===== src/rtl/register_file_master_if.sv =====
// Bus bundle between the frame parser (master side) and its serial link / register file (slave side).
interface register_file_master_if #(
    parameter int DATA_WIDTH    = 8,
    parameter int ADDRESS_WIDTH = 4
);
    logic [DATA_WIDTH-1:0]    rx_data;
    logic                     rx_data_valid;
    logic [ADDRESS_WIDTH-1:0] address;
    logic                     write_enable;
    logic                     read_enable;
    logic [DATA_WIDTH-1:0]    write_data;
    logic [DATA_WIDTH-1:0]    read_data;
    logic                     read_data_valid;
    logic [DATA_WIDTH-1:0]    tx_data;
    logic                     tx_data_valid;
    logic                     tx_ready;
    logic                     error;

    modport master (
        input  rx_data, rx_data_valid, read_data, read_data_valid, tx_ready,
        output address, write_enable, read_enable, write_data, tx_data, tx_data_valid, error
    );

    modport slave (
        output rx_data, rx_data_valid, read_data, read_data_valid, tx_ready,
        input  address, write_enable, read_enable, write_data, tx_data, tx_data_valid, error
    );
endinterface


===== src/rtl/register_file_master.sv =====
// Byte-serial command frame parser driving register_file write/read strobes and returning read bytes.
// Optional READ_TIMEOUT_EN: abandon a read after TIMEOUT_CYCLES cycles without read_data_valid.
module register_file_master #(
    parameter int                    DATA_WIDTH          = 8,
    parameter int                    REGISTER_FILE_DEPTH = 16,
    parameter logic [DATA_WIDTH-1:0] WRITE_CMD           = 8'hAA,
    parameter logic [DATA_WIDTH-1:0] READ_CMD            = 8'hBB,
    parameter int                    TIMEOUT_CYCLES      = 16
) (
    input  logic                   clk,
    input  logic                   reset,
    register_file_master_if.master bus
);
    localparam int ADDRESS_WIDTH = $clog2(REGISTER_FILE_DEPTH);

    // The 8-bit timeout counter bounds TIMEOUT_CYCLES; address must fit inside a frame byte.
    if (TIMEOUT_CYCLES < 1 || TIMEOUT_CYCLES > 256 || ADDRESS_WIDTH > DATA_WIDTH) begin : g_bad_params
        $error("register_file_master: unsupported parameter combination");
    end

    typedef enum logic [2:0] {
        IDLE, WR_ADDR, WR_DATA, WR_ISSUE, RD_ADDR, RD_ISSUE, RD_WAIT, TX_HOLD
    } state_t;

    state_t                   state, state_next;
    logic [ADDRESS_WIDTH-1:0] address_q, address_next;
    logic [DATA_WIDTH-1:0]    write_data_q, write_data_next;
    logic [DATA_WIDTH-1:0]    tx_data_q, tx_data_next;
    logic                     write_enable_q, write_enable_next;
    logic                     read_enable_q, read_enable_next;
    logic                     tx_data_valid_q, tx_data_valid_next;
    logic                     error_q, error_next;
    logic                     address_bad;

`ifdef READ_TIMEOUT_EN
    logic [7:0] timeout_count, timeout_count_next;
`endif

    assign address_bad = (bus.rx_data >> ADDRESS_WIDTH) != '0;

    always_comb begin
        state_next         = state;
        address_next       = address_q;
        write_data_next    = write_data_q;
        tx_data_next       = tx_data_q;
        write_enable_next  = 1'b0;
        read_enable_next   = 1'b0;
        tx_data_valid_next = tx_data_valid_q;
        error_next         = 1'b0;
`ifdef READ_TIMEOUT_EN
        timeout_count_next = timeout_count;
`endif
        case (state)
            IDLE: begin
                if (bus.rx_data_valid) begin
                    if (bus.rx_data == WRITE_CMD)     state_next = WR_ADDR;
                    else if (bus.rx_data == READ_CMD) state_next = RD_ADDR;
                    else                              error_next = 1'b1;
                end
            end
            WR_ADDR, RD_ADDR: begin
                if (bus.rx_data_valid) begin
                    address_next = bus.rx_data[ADDRESS_WIDTH-1:0];
                    if (address_bad) begin
                        error_next = 1'b1;
                        state_next = IDLE;
                    end else if (state == WR_ADDR) begin
                        state_next = WR_DATA;
                    end else begin
                        read_enable_next = 1'b1;
                        state_next       = RD_ISSUE;
                    end
                end
            end
            WR_DATA: begin
                if (bus.rx_data_valid) begin
                    write_data_next   = bus.rx_data;
                    write_enable_next = 1'b1;
                    state_next        = WR_ISSUE;
                end
            end
            // From here on a transaction is in flight: stray bytes are dropped and flagged.
            WR_ISSUE: begin
                error_next = bus.rx_data_valid;
                state_next = IDLE;
            end
            RD_ISSUE: begin
                error_next = bus.rx_data_valid;
                state_next = RD_WAIT;
`ifdef READ_TIMEOUT_EN
                timeout_count_next = 8'd0;
`endif
            end
            RD_WAIT: begin
                error_next = bus.rx_data_valid;
                if (bus.read_data_valid) begin
                    tx_data_next       = bus.read_data;
                    tx_data_valid_next = 1'b1;
                    state_next         = TX_HOLD;
                end
`ifdef READ_TIMEOUT_EN
                else if (timeout_count == 8'(TIMEOUT_CYCLES - 1)) begin
                    error_next = 1'b1;
                    state_next = IDLE;
                end else begin
                    timeout_count_next = timeout_count + 8'd1;
                end
`endif
            end
            TX_HOLD: begin
                error_next = bus.rx_data_valid;
                if (bus.tx_ready) begin
                    tx_data_valid_next = 1'b0;
                    state_next         = IDLE;
                end
            end
            default: state_next = IDLE;
        endcase
    end

    always_ff @(posedge clk or negedge reset) begin
        if (!reset) begin
            state           <= IDLE;
            address_q       <= '0;
            write_data_q    <= '0;
            tx_data_q       <= '0;
            write_enable_q  <= 1'b0;
            read_enable_q   <= 1'b0;
            tx_data_valid_q <= 1'b0;
            error_q         <= 1'b0;
        end else begin
            state           <= state_next;
            address_q       <= address_next;
            write_data_q    <= write_data_next;
            tx_data_q       <= tx_data_next;
            write_enable_q  <= write_enable_next;
            read_enable_q   <= read_enable_next;
            tx_data_valid_q <= tx_data_valid_next;
            error_q         <= error_next;
        end
    end

`ifdef READ_TIMEOUT_EN
    always_ff @(posedge clk or negedge reset) begin
        if (!reset) timeout_count <= 8'd0;
        else        timeout_count <= timeout_count_next;
    end
`endif

    assign bus.address       = address_q;
    assign bus.write_data    = write_data_q;
    assign bus.tx_data       = tx_data_q;
    assign bus.write_enable  = write_enable_q;
    assign bus.read_enable   = read_enable_q;
    assign bus.tx_data_valid = tx_data_valid_q;
    assign bus.error         = error_q;
endmodule


===== src/flat_wrapper.sv =====
// flat-port wrapper written by rule: the top's interface ports become plain ports
module register_file_master_flat 
#(
    parameter int                    DATA_WIDTH          = 8,
    parameter int                    REGISTER_FILE_DEPTH = 16,
    parameter logic [DATA_WIDTH-1:0] WRITE_CMD           = 8'hAA,
    parameter logic [DATA_WIDTH-1:0] READ_CMD            = 8'hBB,
    parameter int                    TIMEOUT_CYCLES      = 16
)
  (clk, reset, bus_rx_data, bus_rx_data_valid, bus_read_data, bus_read_data_valid, bus_tx_ready, bus_address, bus_write_enable, bus_read_enable, bus_write_data, bus_tx_data, bus_tx_data_valid, bus_error);
  register_file_master_if #(.DATA_WIDTH(DATA_WIDTH), .ADDRESS_WIDTH((4))) bus_i ();
  input  logic clk;
  input  logic reset;
  input wire logic [$bits(bus_i.rx_data)-1:0] bus_rx_data;
  input wire logic [$bits(bus_i.rx_data_valid)-1:0] bus_rx_data_valid;
  input wire logic [$bits(bus_i.read_data)-1:0] bus_read_data;
  input wire logic [$bits(bus_i.read_data_valid)-1:0] bus_read_data_valid;
  input wire logic [$bits(bus_i.tx_ready)-1:0] bus_tx_ready;
  output wire logic [$bits(bus_i.address)-1:0] bus_address;
  output wire logic [$bits(bus_i.write_enable)-1:0] bus_write_enable;
  output wire logic [$bits(bus_i.read_enable)-1:0] bus_read_enable;
  output wire logic [$bits(bus_i.write_data)-1:0] bus_write_data;
  output wire logic [$bits(bus_i.tx_data)-1:0] bus_tx_data;
  output wire logic [$bits(bus_i.tx_data_valid)-1:0] bus_tx_data_valid;
  output wire logic [$bits(bus_i.error)-1:0] bus_error;
  assign bus_i.rx_data = bus_rx_data;
  assign bus_i.rx_data_valid = bus_rx_data_valid;
  assign bus_i.read_data = bus_read_data;
  assign bus_i.read_data_valid = bus_read_data_valid;
  assign bus_i.tx_ready = bus_tx_ready;
  assign bus_address = bus_i.address;
  assign bus_write_enable = bus_i.write_enable;
  assign bus_read_enable = bus_i.read_enable;
  assign bus_write_data = bus_i.write_data;
  assign bus_tx_data = bus_i.tx_data;
  assign bus_tx_data_valid = bus_i.tx_data_valid;
  assign bus_error = bus_i.error;
  register_file_master #(.DATA_WIDTH(DATA_WIDTH), .REGISTER_FILE_DEPTH(REGISTER_FILE_DEPTH), .WRITE_CMD(WRITE_CMD), .READ_CMD(READ_CMD), .TIMEOUT_CYCLES(TIMEOUT_CYCLES)) u_core (.clk(clk), .reset(reset), .bus(bus_i));
endmodule

===== config.mk =====
export PLATFORM = asap7
export DESIGN_NAME = register_file_master_flat
export DESIGN_NICKNAME = d
export VERILOG_FILES = /design/src/rtl/register_file_master_if.sv /design/src/rtl/register_file_master.sv /design/src/flat_wrapper.sv
export SDC_FILE = /design/constraint.sdc
export NUM_CORES = 1
export LEC_CHECK = 0
export BUFFER_PORTS_ARGS = -buffer_cell BUFx2_ASAP7_75t_R
export CAP_MARGIN = 20
export CORE_MARGIN = 1.2
export CORE_UTILIZATION = 55
export CORNER = BC
export DETAILED_ROUTE_END_ITERATION = 10
export PLACE_DENSITY = 0.84
export SLEW_MARGIN = 30
export SYNTH_ARGS = -nofsm -noshare
export SYNTH_HDL_FRONTEND = slang
export SYNTH_SLANG_ARGS = --single-unit
export TNS_END_PERCENT = 50

===== constraint.sdc =====
# times in ps, capacitances in fF
create_clock -name clk -period 360 [get_ports clk]
set_input_delay 54 -clock clk [delete_from_list [all_inputs] [get_ports clk]]
set_output_delay 54 -clock clk [all_outputs]
set_load 10 [all_outputs]

# Yosys cells after proc, flatten, opt, wreduce, memory -nomap -nowiden

Cells that the tools add are included.

Register bits after elaboration: 27
Bits in latches: 0
Bits in writable memories: 0
Memory bits (read-only): 0
Input port bits: 21
Output and inout port bits: 24
Word-level logic and storage cells: 58
Memories kept: 0

Add/sub/neg operators: 0
Multipliers: 0
Divide/modulo/power cells: 0
Order comparisons: 0
Equality and inequality tests: 15
Shift-type cells: 0
Mux-type cells: 25
Bitwise operators: 0
Reductions and logical operators: 10

Operator list:

| kind                                                                    | number |
|---|---|
| 3-bit 2-to-1 mux                                                        | 9 |
| 3-bit case mux with 7 select lines                                      | 1 |
| 8-bit == test, second input constant                                    | 2 |
| 1-bit 2-to-1 mux                                                        | 13 |
| 3-bit == test, second input constant                                    | 4 |
| 2-bit inequality test, second input constant                            | 5 |
| 8-bit nonzero test                                                      | 1 |
| 3-bit by 2-bit == test with 1-bit output, second input constant         | 2 |
| 2-bit AND reduction                                                     | 3 |
| 6-bit AND reduction                                                     | 1 |
| 4-bit OR reduction                                                      | 1 |
| 3-bit by 1-bit == test with 1-bit output, second input constant         | 1 |
| 3-bit logical NOT                                                       | 1 |
| 3-bit by 1-bit inequality test with 1-bit output, second input constant | 1 |
| 1-bit case mux with 3 select lines                                      | 1 |
| 3-bit AND reduction                                                     | 1 |
| 1-bit case mux with 2 select lines                                      | 1 |
| 2-bit nonzero test                                                      | 1 |
| 2-bit OR reduction                                                      | 1 |

# Longest topological paths before layout

Gate-level depths: netlist of the first run.

Depth after elaboration: 5
Mapped depth: 7
Mapped depth without buffers: 5

# Worst setup path before layout of the first run

No wires, ideal clock.

Path type: flip-flop to flip-flop
Start: register u_core.state[0]
End: register u_core.state[1]
Setup time: 14.9 ps
Arrival time: 154.3 ps
Required time: 345.1 ps
Setup slack: 190.7 ps
Cell stages (with the launch flop): 6
Path buffers: 1
Period minus slack after synthesis: 169.3 ps
Path through: DFFASRHQNx1 > BUFx2 > MAJx2 > AO21x2 > OR3x1 > NAND2x1

Word-level cells in the longest chain between the ends: 5
Elaborated cells on any way between the ends: 20
Those cells by class: eq/ne (13); mux (4); reduce/logical (3)

Ends and longest elaborated chain:

| element                                  | line                                                   | source |
|---|---|---|
| from (decl)                              | register_file_master.sv:25                             | `state_t state, state_next;` |
| from (signal assigned)                   | register_file_master.sv:132                            | `state <= state_next;` |
| 3-bit by 1-bit == test with 1-bit output | register_file_master.sv:53, register_file_master.sv:67 |  |
| 3-bit 2-to-1 mux                         | register_file_master.sv:67                             | `end else if (state == WR_ADDR) begin` |
| 3-bit 2-to-1 mux                         | register_file_master.sv:64                             | `if (address_bad) begin` |
| 3-bit 2-to-1 mux                         | register_file_master.sv:62                             | `if (bus.rx_data_valid) begin` |
| 3-bit case mux with 7 select lines       | register_file_master.sv:53                             | `case (state)` |

Parallel ways exist; a longest one is shown, timed or not. The select of a mux whose other input is x is not followed.
A chain may end at the register's enable or synchronous reset.

# Final worst setup path of the first run

Start: register u_core.state[1]
End: register u_core.tx_data_q[0], in the netlist u_core.bus.tx_data[0]

Word-level cells in the longest chain between the ends: 2

Ends and longest elaborated chain:

| element                              | line                        | source |
|---|---|---|
| 3-bit == test                        | register_file_master.sv:53  |  |
| 2-bit AND reduction (no source line) | n/a                         |  |
| to (signal assigned)                 | register_file_master.sv:135 | `tx_data_q <= tx_data_next;` |
| to (decl)                            | register_file_master.sv:28  | `logic [DATA_WIDTH-1:0] tx_data_q, tx_data_next;` |

Every way passes these cells.

==> results.ini, run 1 <==
[status]
status = completed

[routing]
drt-wirelength-per-cell_um = 1.461
vias = 1432
via_per_inst = 5.638
wl_um = 371
dr_wl_m3_um = 174
route.m4.wl_um = 36
drcViolationCount = 0
dr.first_iter.drc_count = 26
dr.pass1.iters = 4
ant_nets = 0
wl_m2_um = 123

[yosys]
syn_avg_cell_area_um2 = 0.1368
synthesis.area_um2 = 19.98
ys_seq_elements = 27
synth_cells = 146
ys_types = 27
ys_warn_count = 1
yosysSeqAreaShare_pct = 51.24

[pwr]
p_seq_share_pct = 33.6
p_per_area_nw_per_um2 = 28930
p_sw_share_pct = 50.91
leakagePower_nw = 10.54
peakVddDrop_mv = 7.026
p_int_uw = 354.7
p_clk_share_pct = 6.6
p_switching_uw = 367.9
power_frac_comb_pct = 59.9

[floorplanning]
boundaryPins = 45
core_um2 = 33.68
die_x_um = 8.426
row_count = 21
start_util_pct = 59.31
die_h_um = 8.426
dieArea_um2 = 71.00

[clocking]
post_cts_resized = 0
cts-buffers-inserted = 3
hold_buffers = 0
cts_max_level = 1
cts_setup_buffers = 0
cts.path.max_buffers = 2
clk_latency_ps = 37
cts.sinks = 27
clk_pin_slew_ps = 32
cts_tree = built
cts-root-buf = BUFx2

[sta]
rsz0062_at_grt = false
finalClockSkew_ps = 3.870
finalMaxSlewViolations = 0
setup_tns_ps = 0
setup_slack_ps = 160.1
max_freq_ghz = 5.002
hold_viol_final = 0
worstMarginPinSlew_ps = 104.1
fin_crit_ps = 199.9
period_share_pct = 55.53
maxSlewHeadroom_pct = 67.46
finalSetupViolCount = 0

[worst_hold_path]
worst_hold_path_type = input pin to async pin

[place]
dp_cells = 250
pre_cts_ws_ps = 165.2
gp_congestion = 0.5255
port_buffers = 44
hpwlAfterDp_um = 301.6

[critical_path]
worstPathRequired_ps = 394
path_max_fanout = 16
endpoint_kind = flop
r2r_cells = 4
cp.arrival_ps = 234
crit_type = flop to flop
worstSetupStartpointType = flop

[global_routing]
grt_pass1_wl_um = 608
grt_util_m2_pct = 14.23
grt.busiest_layer = M2
m3_usage_pct = 13.03
globalRoute.totalOverflow = 0
grt_max_degree = 28
grt_pass1_vias = 1442
gr-usage-m4_pct = 1.789
track_usage_pct = 6.770

[final_layout]
area_growth_pct = 25.03
fin_nets = 234
final_cell_mix = BUFx2 (48), INVx1 (31), DFFASRHQNx1 (27), TIEHIx1 (27), AO21x1 (25)
layout_commonest_cell = BUFx2
n_antenna_cell = 0
drive_gt1_share_pct = 28.30
final_cells = 254
finish.utilization_pct = 74.16
n_fill_cell = 177

[job]
maxCapViolCount = 0

-- layer usage --
layer / part of all wire, % / up-vias
M1: - / 560
M2: 33 / 745
M3: 47 / 96
M4: 9.7 / 31
M5: 10 / 0
M6: 0 / 0
M7: 0 / -
-- area by class of cell --
cell class / instances / area [µm²] / area share (%)
sequential: 27 / 10.24 / 40.98
multi-input combinational: 78 / 7.407 / 29.66
timing repair buffer: 44 / 3.208 / 12.84
inverter: 32 / 1.429 / 5.721
tap: 42 / 1.225 / 4.904
tie: 27 / 1.181 / 4.729
clock buffer: 4 / 0.2916 / 1.168
-- critical path, stage by stage, from the launching register on --
cell and delay [ps]:
DFFASRHQNx1 78, NOR2x2 19, AND3x1 59, NOR2x1 17, AO21x1 19
-- registers in the layout (all words and copies together), names as in the netlist --
register / cells
u_core.bus.address: 4
u_core.bus.error: 1
u_core.bus.read_enable: 1
u_core.bus.tx_data: 8
u_core.bus.tx_data_valid: 1
u_core.bus.write_data: 8
u_core.bus.write_enable: 1
u_core.state: 3
-- stage by stage --
step                      total power [mW]  hold slack [ps]  area (µm²)
after CTS                           0.7242            26.04       24.98
after detailed placement            0.6797            51.39       24.68
final                               0.7226            23.90       24.98
after global placement              0.6711            50.25       24.68
after floorplan                     0.6137            37.10       21.11
after global routing                0.7460            24.34       24.98
-- cells in the mapped netlist --
| library cell | number | share of area [%] |
|---|---|---|
| AND2x2 | 1 | 0.44 |
| AND3x1 | 5 | 2.2 |
| AND4x1 | 1 | 0.51 |
| AND5x1 | 1 | 0.58 |
| AO21x1 | 25 | 11 |
| AO21x2 | 1 | 0.51 |
| AOI21x1 | 2 | 1.2 |
| BUFx2 | 1 | 0.36 |
| BUFx3 | 4 | 1.8 |
| BUFx6f | 3 | 2.2 |
| DFFASRHQNx1 | 27 | 51 |
| INVx1 | 31 | 6.8 |
| INVx3 | 1 | 0.36 |
| MAJx2 | 1 | 0.66 |
| NAND2x1 | 6 | 2.6 |
| NOR2x1 | 19 | 8.3 |
| NOR2x2 | 1 | 0.73 |
| OA211x2 | 2 | 1.2 |
| OA21x2 | 2 | 1.0 |
| OA22x2 | 1 | 0.73 |
| OAI21x1 | 3 | 1.8 |
| OR2x2 | 1 | 0.44 |
| OR3x1 | 2 | 0.88 |
| OR4x1 | 2 | 1.0 |
| OR5x1 | 1 | 0.58 |
| TIEHIx1 | 1 | 0.22 |
| XOR2x2 | 1 | 0.80 |
-- cells by family (layout without fill, tap and decap cells) --
group | Yosys count | in the layout | share of synthesized area (%)
buffers and inverters | 40 | 80 | 11.46
adders and majority gates | 1 | 1 | 0.6569
and+or+nand+nor | 40 | 40 | 18.32
AOI/OAI and AO/OA | 36 | 36 | 17.30
xor gates and xnor gates | 1 | 1 | 0.8029
DFF | 27 | 27 | 51.24
other | 1 | 27 | 0.2190
-- worst paths after layout --
| path | end | slack [ps] | from |
|---|---|---|---|
| max reg2reg | u_core.bus.tx_data[0] | 160 | u_core.state[1] |
| max in group asynchronous | u_core.bus.tx_data[1] | 314 | reset |
| min | u_core.bus.tx_data_valid | 24 | reset |
| min in group clk | u_core.bus.tx_data[3] | 27 | bus_read_data[3] |
| min reg2reg | u_core.bus.write_data[0] | 53 | u_core.bus.write_data[0] |
| max | u_core.bus.tx_data[0] | 160 | u_core.state[1] |
-- power groups by stage --
stage / Sequential [mW] / Combinational, mW / Clock (mW)
floorplan: 0.223 / 0.390 / 0
global placement: 0.244 / 0.427 / 0
detailed placement: 0.246 / 0.434 / 0
CTS: 0.243 / 0.435 / 0.0471
global route: 0.247 / 0.449 / 0.0506
finish: 0.243 / 0.433 / 0.0474
(Power assumes the default switching activity.)
==> inputs of run 2 (changes only) <==
Settings changed: CORE_UTILIZATION 55 to 52, PLACE_DENSITY 0.84 to 0.8.
Clock period 360 ps to 204 ps, I/O delays scaled along.
==> results.ini, run 2 (same netlist as run 1, synthesis figures left out) <==
[status]
status = completed

[sta]
fin_crit_ps = 189.6
hold_viol_final = 0
setup_slack_ps = 14.36
worstMarginPinSlew_ps = 82.91
maxSlewHeadroom_pct = 74.09
rsz0062_at_grt = false
period_share_pct = 92.96
max_freq_ghz = 5.273
finalMaxSlewViolations = 0
setup_tns_ps = 0
finalSetupViolCount = 0
finalClockSkew_ps = 3.364

[global_routing]
globalRoute.totalOverflow = 0
grt_pass1_vias = 1421
grt_pass1_wl_um = 634
grt_max_degree = 28
track_usage_pct = 6.367

[clocking]
cts.sinks = 27
cts.path.max_buffers = 2
cts_setup_buffers = 0
cts_max_level = 1
cts_tree = built
cts-root-buf = BUFx2
clk_latency_ps = 38
clk_pin_slew_ps = 33
cts-buffers-inserted = 3

[critical_path]
endpoint_kind = flop
worstSetupStartpointType = flop
crit_type = flop to flop
worstPathRequired_ps = 229
r2r-start = u_core.state[1]
rrSetupSlack_ps = 14
crit_chain = NOR2x2 -> OA211x2 -> AO21x2 -> AOI21x1 -> OA22x2
cp.arrival_ps = 215
path_max_fanout = 7
r2r_cells = 5
reg2reg_to = u_core.state[2]
cp_slowest_cell = DFFASRHQNx1
cp_slowest_stage_delay_ps = 71

[place]
port_buffers = 44
gp_congestion = 0.5303
placed_area_um2 = 25.18
hpwlAfterDp_um = 296.6
pre_cts_ws_ps = 20.86

[final_layout]
area_growth_pct = 30.87
layout_commonest_cell = BUFx2
n_fill_cell = 197
fin_nets = 248
finish.utilization_pct = 72.12
drive_gt1_share_pct = 32.74
n_antenna_cell = 0
final_cell_mix = BUFx2 (56), INVx1 (31), DFFASRHQNx1 (27), TIEHIx1 (27), AO21x1 (25)
final_cell_area_um2 = 26.14

[routing]
drt-wirelength-per-cell_um = 1.381
ant_nets = 0
dr.first_iter.drc_count = 17
via_per_inst = 5.537
vias = 1495
dr.pass1.iters = 3
drcViolationCount = 0
wl_um = 373

[floorplanning]
core_um2 = 36.25
die_x_um = 8.597
die_h_um = 8.597
row_count = 22
dieArea_um2 = 73.91
boundaryPins = 45
start_util_pct = 55.11

[worst_hold_path]
worstHoldStart = bus_rx_data[2]
worst_hold_path_type = input pin to flop
holdPathEnd = u_core.bus.write_data[2]
min_path_cells = 2

[job]
maxCapViolCount = 0

[pwr]
p_per_area_nw_per_um2 = 49540
leakagePower_nw = 11.42
peakVddDrop_mv = 12.54

[run 2: changes by cell type in the layout (fill, tap and decap cells not counted), sizes merged]
| cell | previous run | this run |
|---|---|---|
| BUF | 48 | 61 |
| INV | 32 | 33 |
[run 2: how the worst max path moves through the flow]
stage	from	endpoint	slack, ps
after CTS	u_core.state[1]	u_core.state[2]	16
after floorplan	u_core.state[0]	u_core.state[1]	35
after detailed placement	u_core.state[1]	u_core.state[1]	21
after global routing	u_core.state[1]	u_core.state[2]	10
after global placement	u_core.state[1]	u_core.state[1]	25
final	u_core.state[1]	u_core.state[2]	14
[run 2: layout make-up]
class / count / area (µm²) / share of cell area (%)
Clock buffer: 3 / 0.2187 / 0.8366
Sequential cell: 27 / 10.24 / 39.15
Tap cell: 44 / 1.283 / 4.908
Inverter: 32 / 1.429 / 5.466
Timing Repair Buffer: 58 / 4.301 / 16.45
Tie cell: 27 / 1.181 / 4.518
Multi-Input combinational cell: 78 / 7.407 / 28.33
Clock inverter: 1 / 0.08748 / 0.3346
[run 2: what timing repair did]
action	CTS	global route
hold endpoints to repair	0	9
hold buffers	0	9
setup endpoints to repair	0	0
resized for setup	0	0
[run 2: metrics by stage]
step	total power, mW	hold WS [ps]	cells
detailed placement	1.212	45.79	257
finish	1.295	4.256	270
global route	1.341	2.320	270
floorplan	1.083	13.70	172
global placement	1.201	45.54	257
CTS	1.296	0.1381	261
[run 2: critical path: cells and delay by family (launching register included)]
kind / cells / cell delay (ps)
AOI/OAI and AO/OA: 4 / 87
DFF: 1 / 71
and+or+nand+nor: 1 / 18
[run 2: per-layer routing]
metal / track usage, % / routed length, µm / up-vias
M7: 0 / 0 / -
M6: 0 / 0 / 0
M5: 3.403 / 29 / 0
M4: 1.961 / 28 / 32
M3: 12.75 / 183 / 104
M2: 12.99 / 131 / 771
M1: - / - / 588
[run 2: power by group]
part           total, mW  leakage (nW)  internal, mW  switching (mW)
Clock             0.0848         0.196        0.0238          0.0610
Combinational      0.798          8.13         0.288           0.510
Sequential         0.413          3.09         0.327          0.0855
==> inputs of run 3 (changes only) <==
Clock period 204 ps to 190 ps, I/O delays scaled along.
==> results.ini, run 3 (same netlist as run 1, synthesis figures left out) <==
[critical_path]
cp.arrival_ps = 202
r2r_cells = 3
crit_chain = XOR2x2 -> AND3x1 -> AO21x1
worstPathRequired_ps = 214
crit_type = flop to flop
cp_slowest_cell = DFFASRHQNx1
rrSetupSlack_ps = 12
worstSetupStartpointType = flop
r2r-start = u_core.state[0]
reg2reg_to = u_core.bus.address[1]
cp_slowest_stage_delay_ps = 69
path_max_fanout = 9
endpoint_kind = flop

[pwr]
leakagePower_nw = 11.40
peakVddDrop_mv = 14.28
p_per_area_nw_per_um2 = 53080

[final_layout]
drive_gt1_share_pct = 32.74
final_cell_mix = BUFx2 (57), INVx1 (31), DFFASRHQNx1 (27), TIEHIx1 (27), AO21x1 (25)
area_growth_pct = 30.80
multi_input_area_um2 = 7.407
fin_nets = 248
ff_latch_area_um2 = 10.24
final_cells = 270
n_antenna_cell = 0
n_fill_cell = 210
layout_commonest_cell = BUFx2

[clocking]
cts.sinks = 27
post_cts_resized = 0
clk_pin_slew_ps = 31
cts-root-buf = BUFx2
cts-buffers-inserted = 3
cts.path.max_buffers = 2
clk_latency_ps = 36
cts_tree = built
cts_setup_buffers = 0
cts_max_level = 1
hold_buffers = 0

[sta]
fin_crit_ps = 178.0
maxSlewHeadroom_pct = 72.00
max_freq_ghz = 5.618
rsz0062_at_grt = false
worstMarginPinSlew_ps = 89.59
setup_tns_ps = 0
finalMaxSlewViolations = 0
period_share_pct = 93.68
finalClockSkew_ps = 3.209
finalSetupViolCount = 0
hold_viol_final = 0

[worst_hold_path]
worst_hold_path_type = input pin to flop
min_path_cells = 2
worstHoldStart = bus_rx_data[1]
holdPathEnd = u_core.bus.write_data[1]

[global_routing]
globalRoute.totalOverflow = 0
track_usage_pct = 6.252
grt_pass1_wl_um = 621
grt_pass1_vias = 1445
grt_max_degree = 28

[routing]
drcViolationCount = 0
vias = 1493
dr.pass1.iters = 2
ant_nets = 0
wl_um = 379
drt-wirelength-per-cell_um = 1.404
dr.first_iter.drc_count = 28
via_per_inst = 5.530

[place]
gp_congestion = 0.5086
hpwlAfterDp_um = 304.9
dp_cells = 257
port_buffers = 44

[status]
status = completed

[floorplanning]
start_util_pct = 55.11
core_um2 = 36.25
row_count = 22
dieArea_um2 = 73.91
boundaryPins = 45
die_x_um = 8.597
die_h_um = 8.597

[job]
maxCapViolCount = 0

run 3: cell count changes in the layout (fill, tap and decap cells not counted), sizes merged:
cell / previous run / this run
BUF: 61 / 62
INV: 33 / 32
run 3: worst max-delay path: cells and delay by family (launching register included):
kind	cells	cell delay [ps]
flops	1	69
simple gates	1	38
xor+xnor	1	37
compound gates	1	20
run 3: where the power goes:
part / internal (mW) / total (mW) / leakage, nW / switching [mW]
sequential: 0.351 / 0.434 / 3.09 / 0.0823
clock: 0.0284 / 0.0889 / 0.174 / 0.0605
combinational: 0.309 / 0.864 / 8.13 / 0.556
total: 0.688 / 1.39 / 11.4 / 0.698
run 3: how the worst max path moves through the flow:
stage	from	endpoint	slack, ps
finish	u_core.state[0]	u_core.bus.address[1]	12
global route	u_core.state[0]	u_core.bus.address[2]	6
CTS	u_core.state[0]	u_core.bus.address[1]	13
detailed placement	u_core.state[0]	u_core.state[1]	18
global placement	u_core.state[0]	u_core.bus.address[2]	20
floorplan	u_core.state[0]	u_core.state[1]	21
run 3: cell type report:
class	instances	share of cell area, %
flip-flops and latches	27	39.17
multi-input cells	78	28.35
repair buffers	58	16.46
inverters	32	5.469
well taps	44	4.911
tie cells	27	4.520
clock buffers	4	1.116
run 3: per-stage QoR:
stage / setup WS, ps / instance area (µm²) / utilization [%] / hold slack (ps) / power (mW)
2_1_floorplan: 20.74 / 21.11 / - / 11.60 / 1.163
5_1_grt: 5.731 / 26.13 / 72.08 / 1.929 / 1.434
3_5_place_dp: 17.60 / 25.18 / 69.47 / 43.50 / 1.303
4_1_cts: 13.25 / 25.47 / 70.27 / 0.4833 / 1.388
3_3_place_gp: 19.67 / 25.18 / 69.47 / 43.42 / 1.289
6_report: 12.01 / 26.13 / 72.08 / 3.695 / 1.387
run 3: routing by layer:
metal	wire length, µm	global-route usage (%)	share of wire (%)	up-vias
M4	26	1.525	6.9	33
M7	0	0	0	-
M6	0	0	0	0
M1	-	-	-	588
M3	187	12.41	49	80
M2	132	12.80	35	792
M5	33	3.857	8.7	0
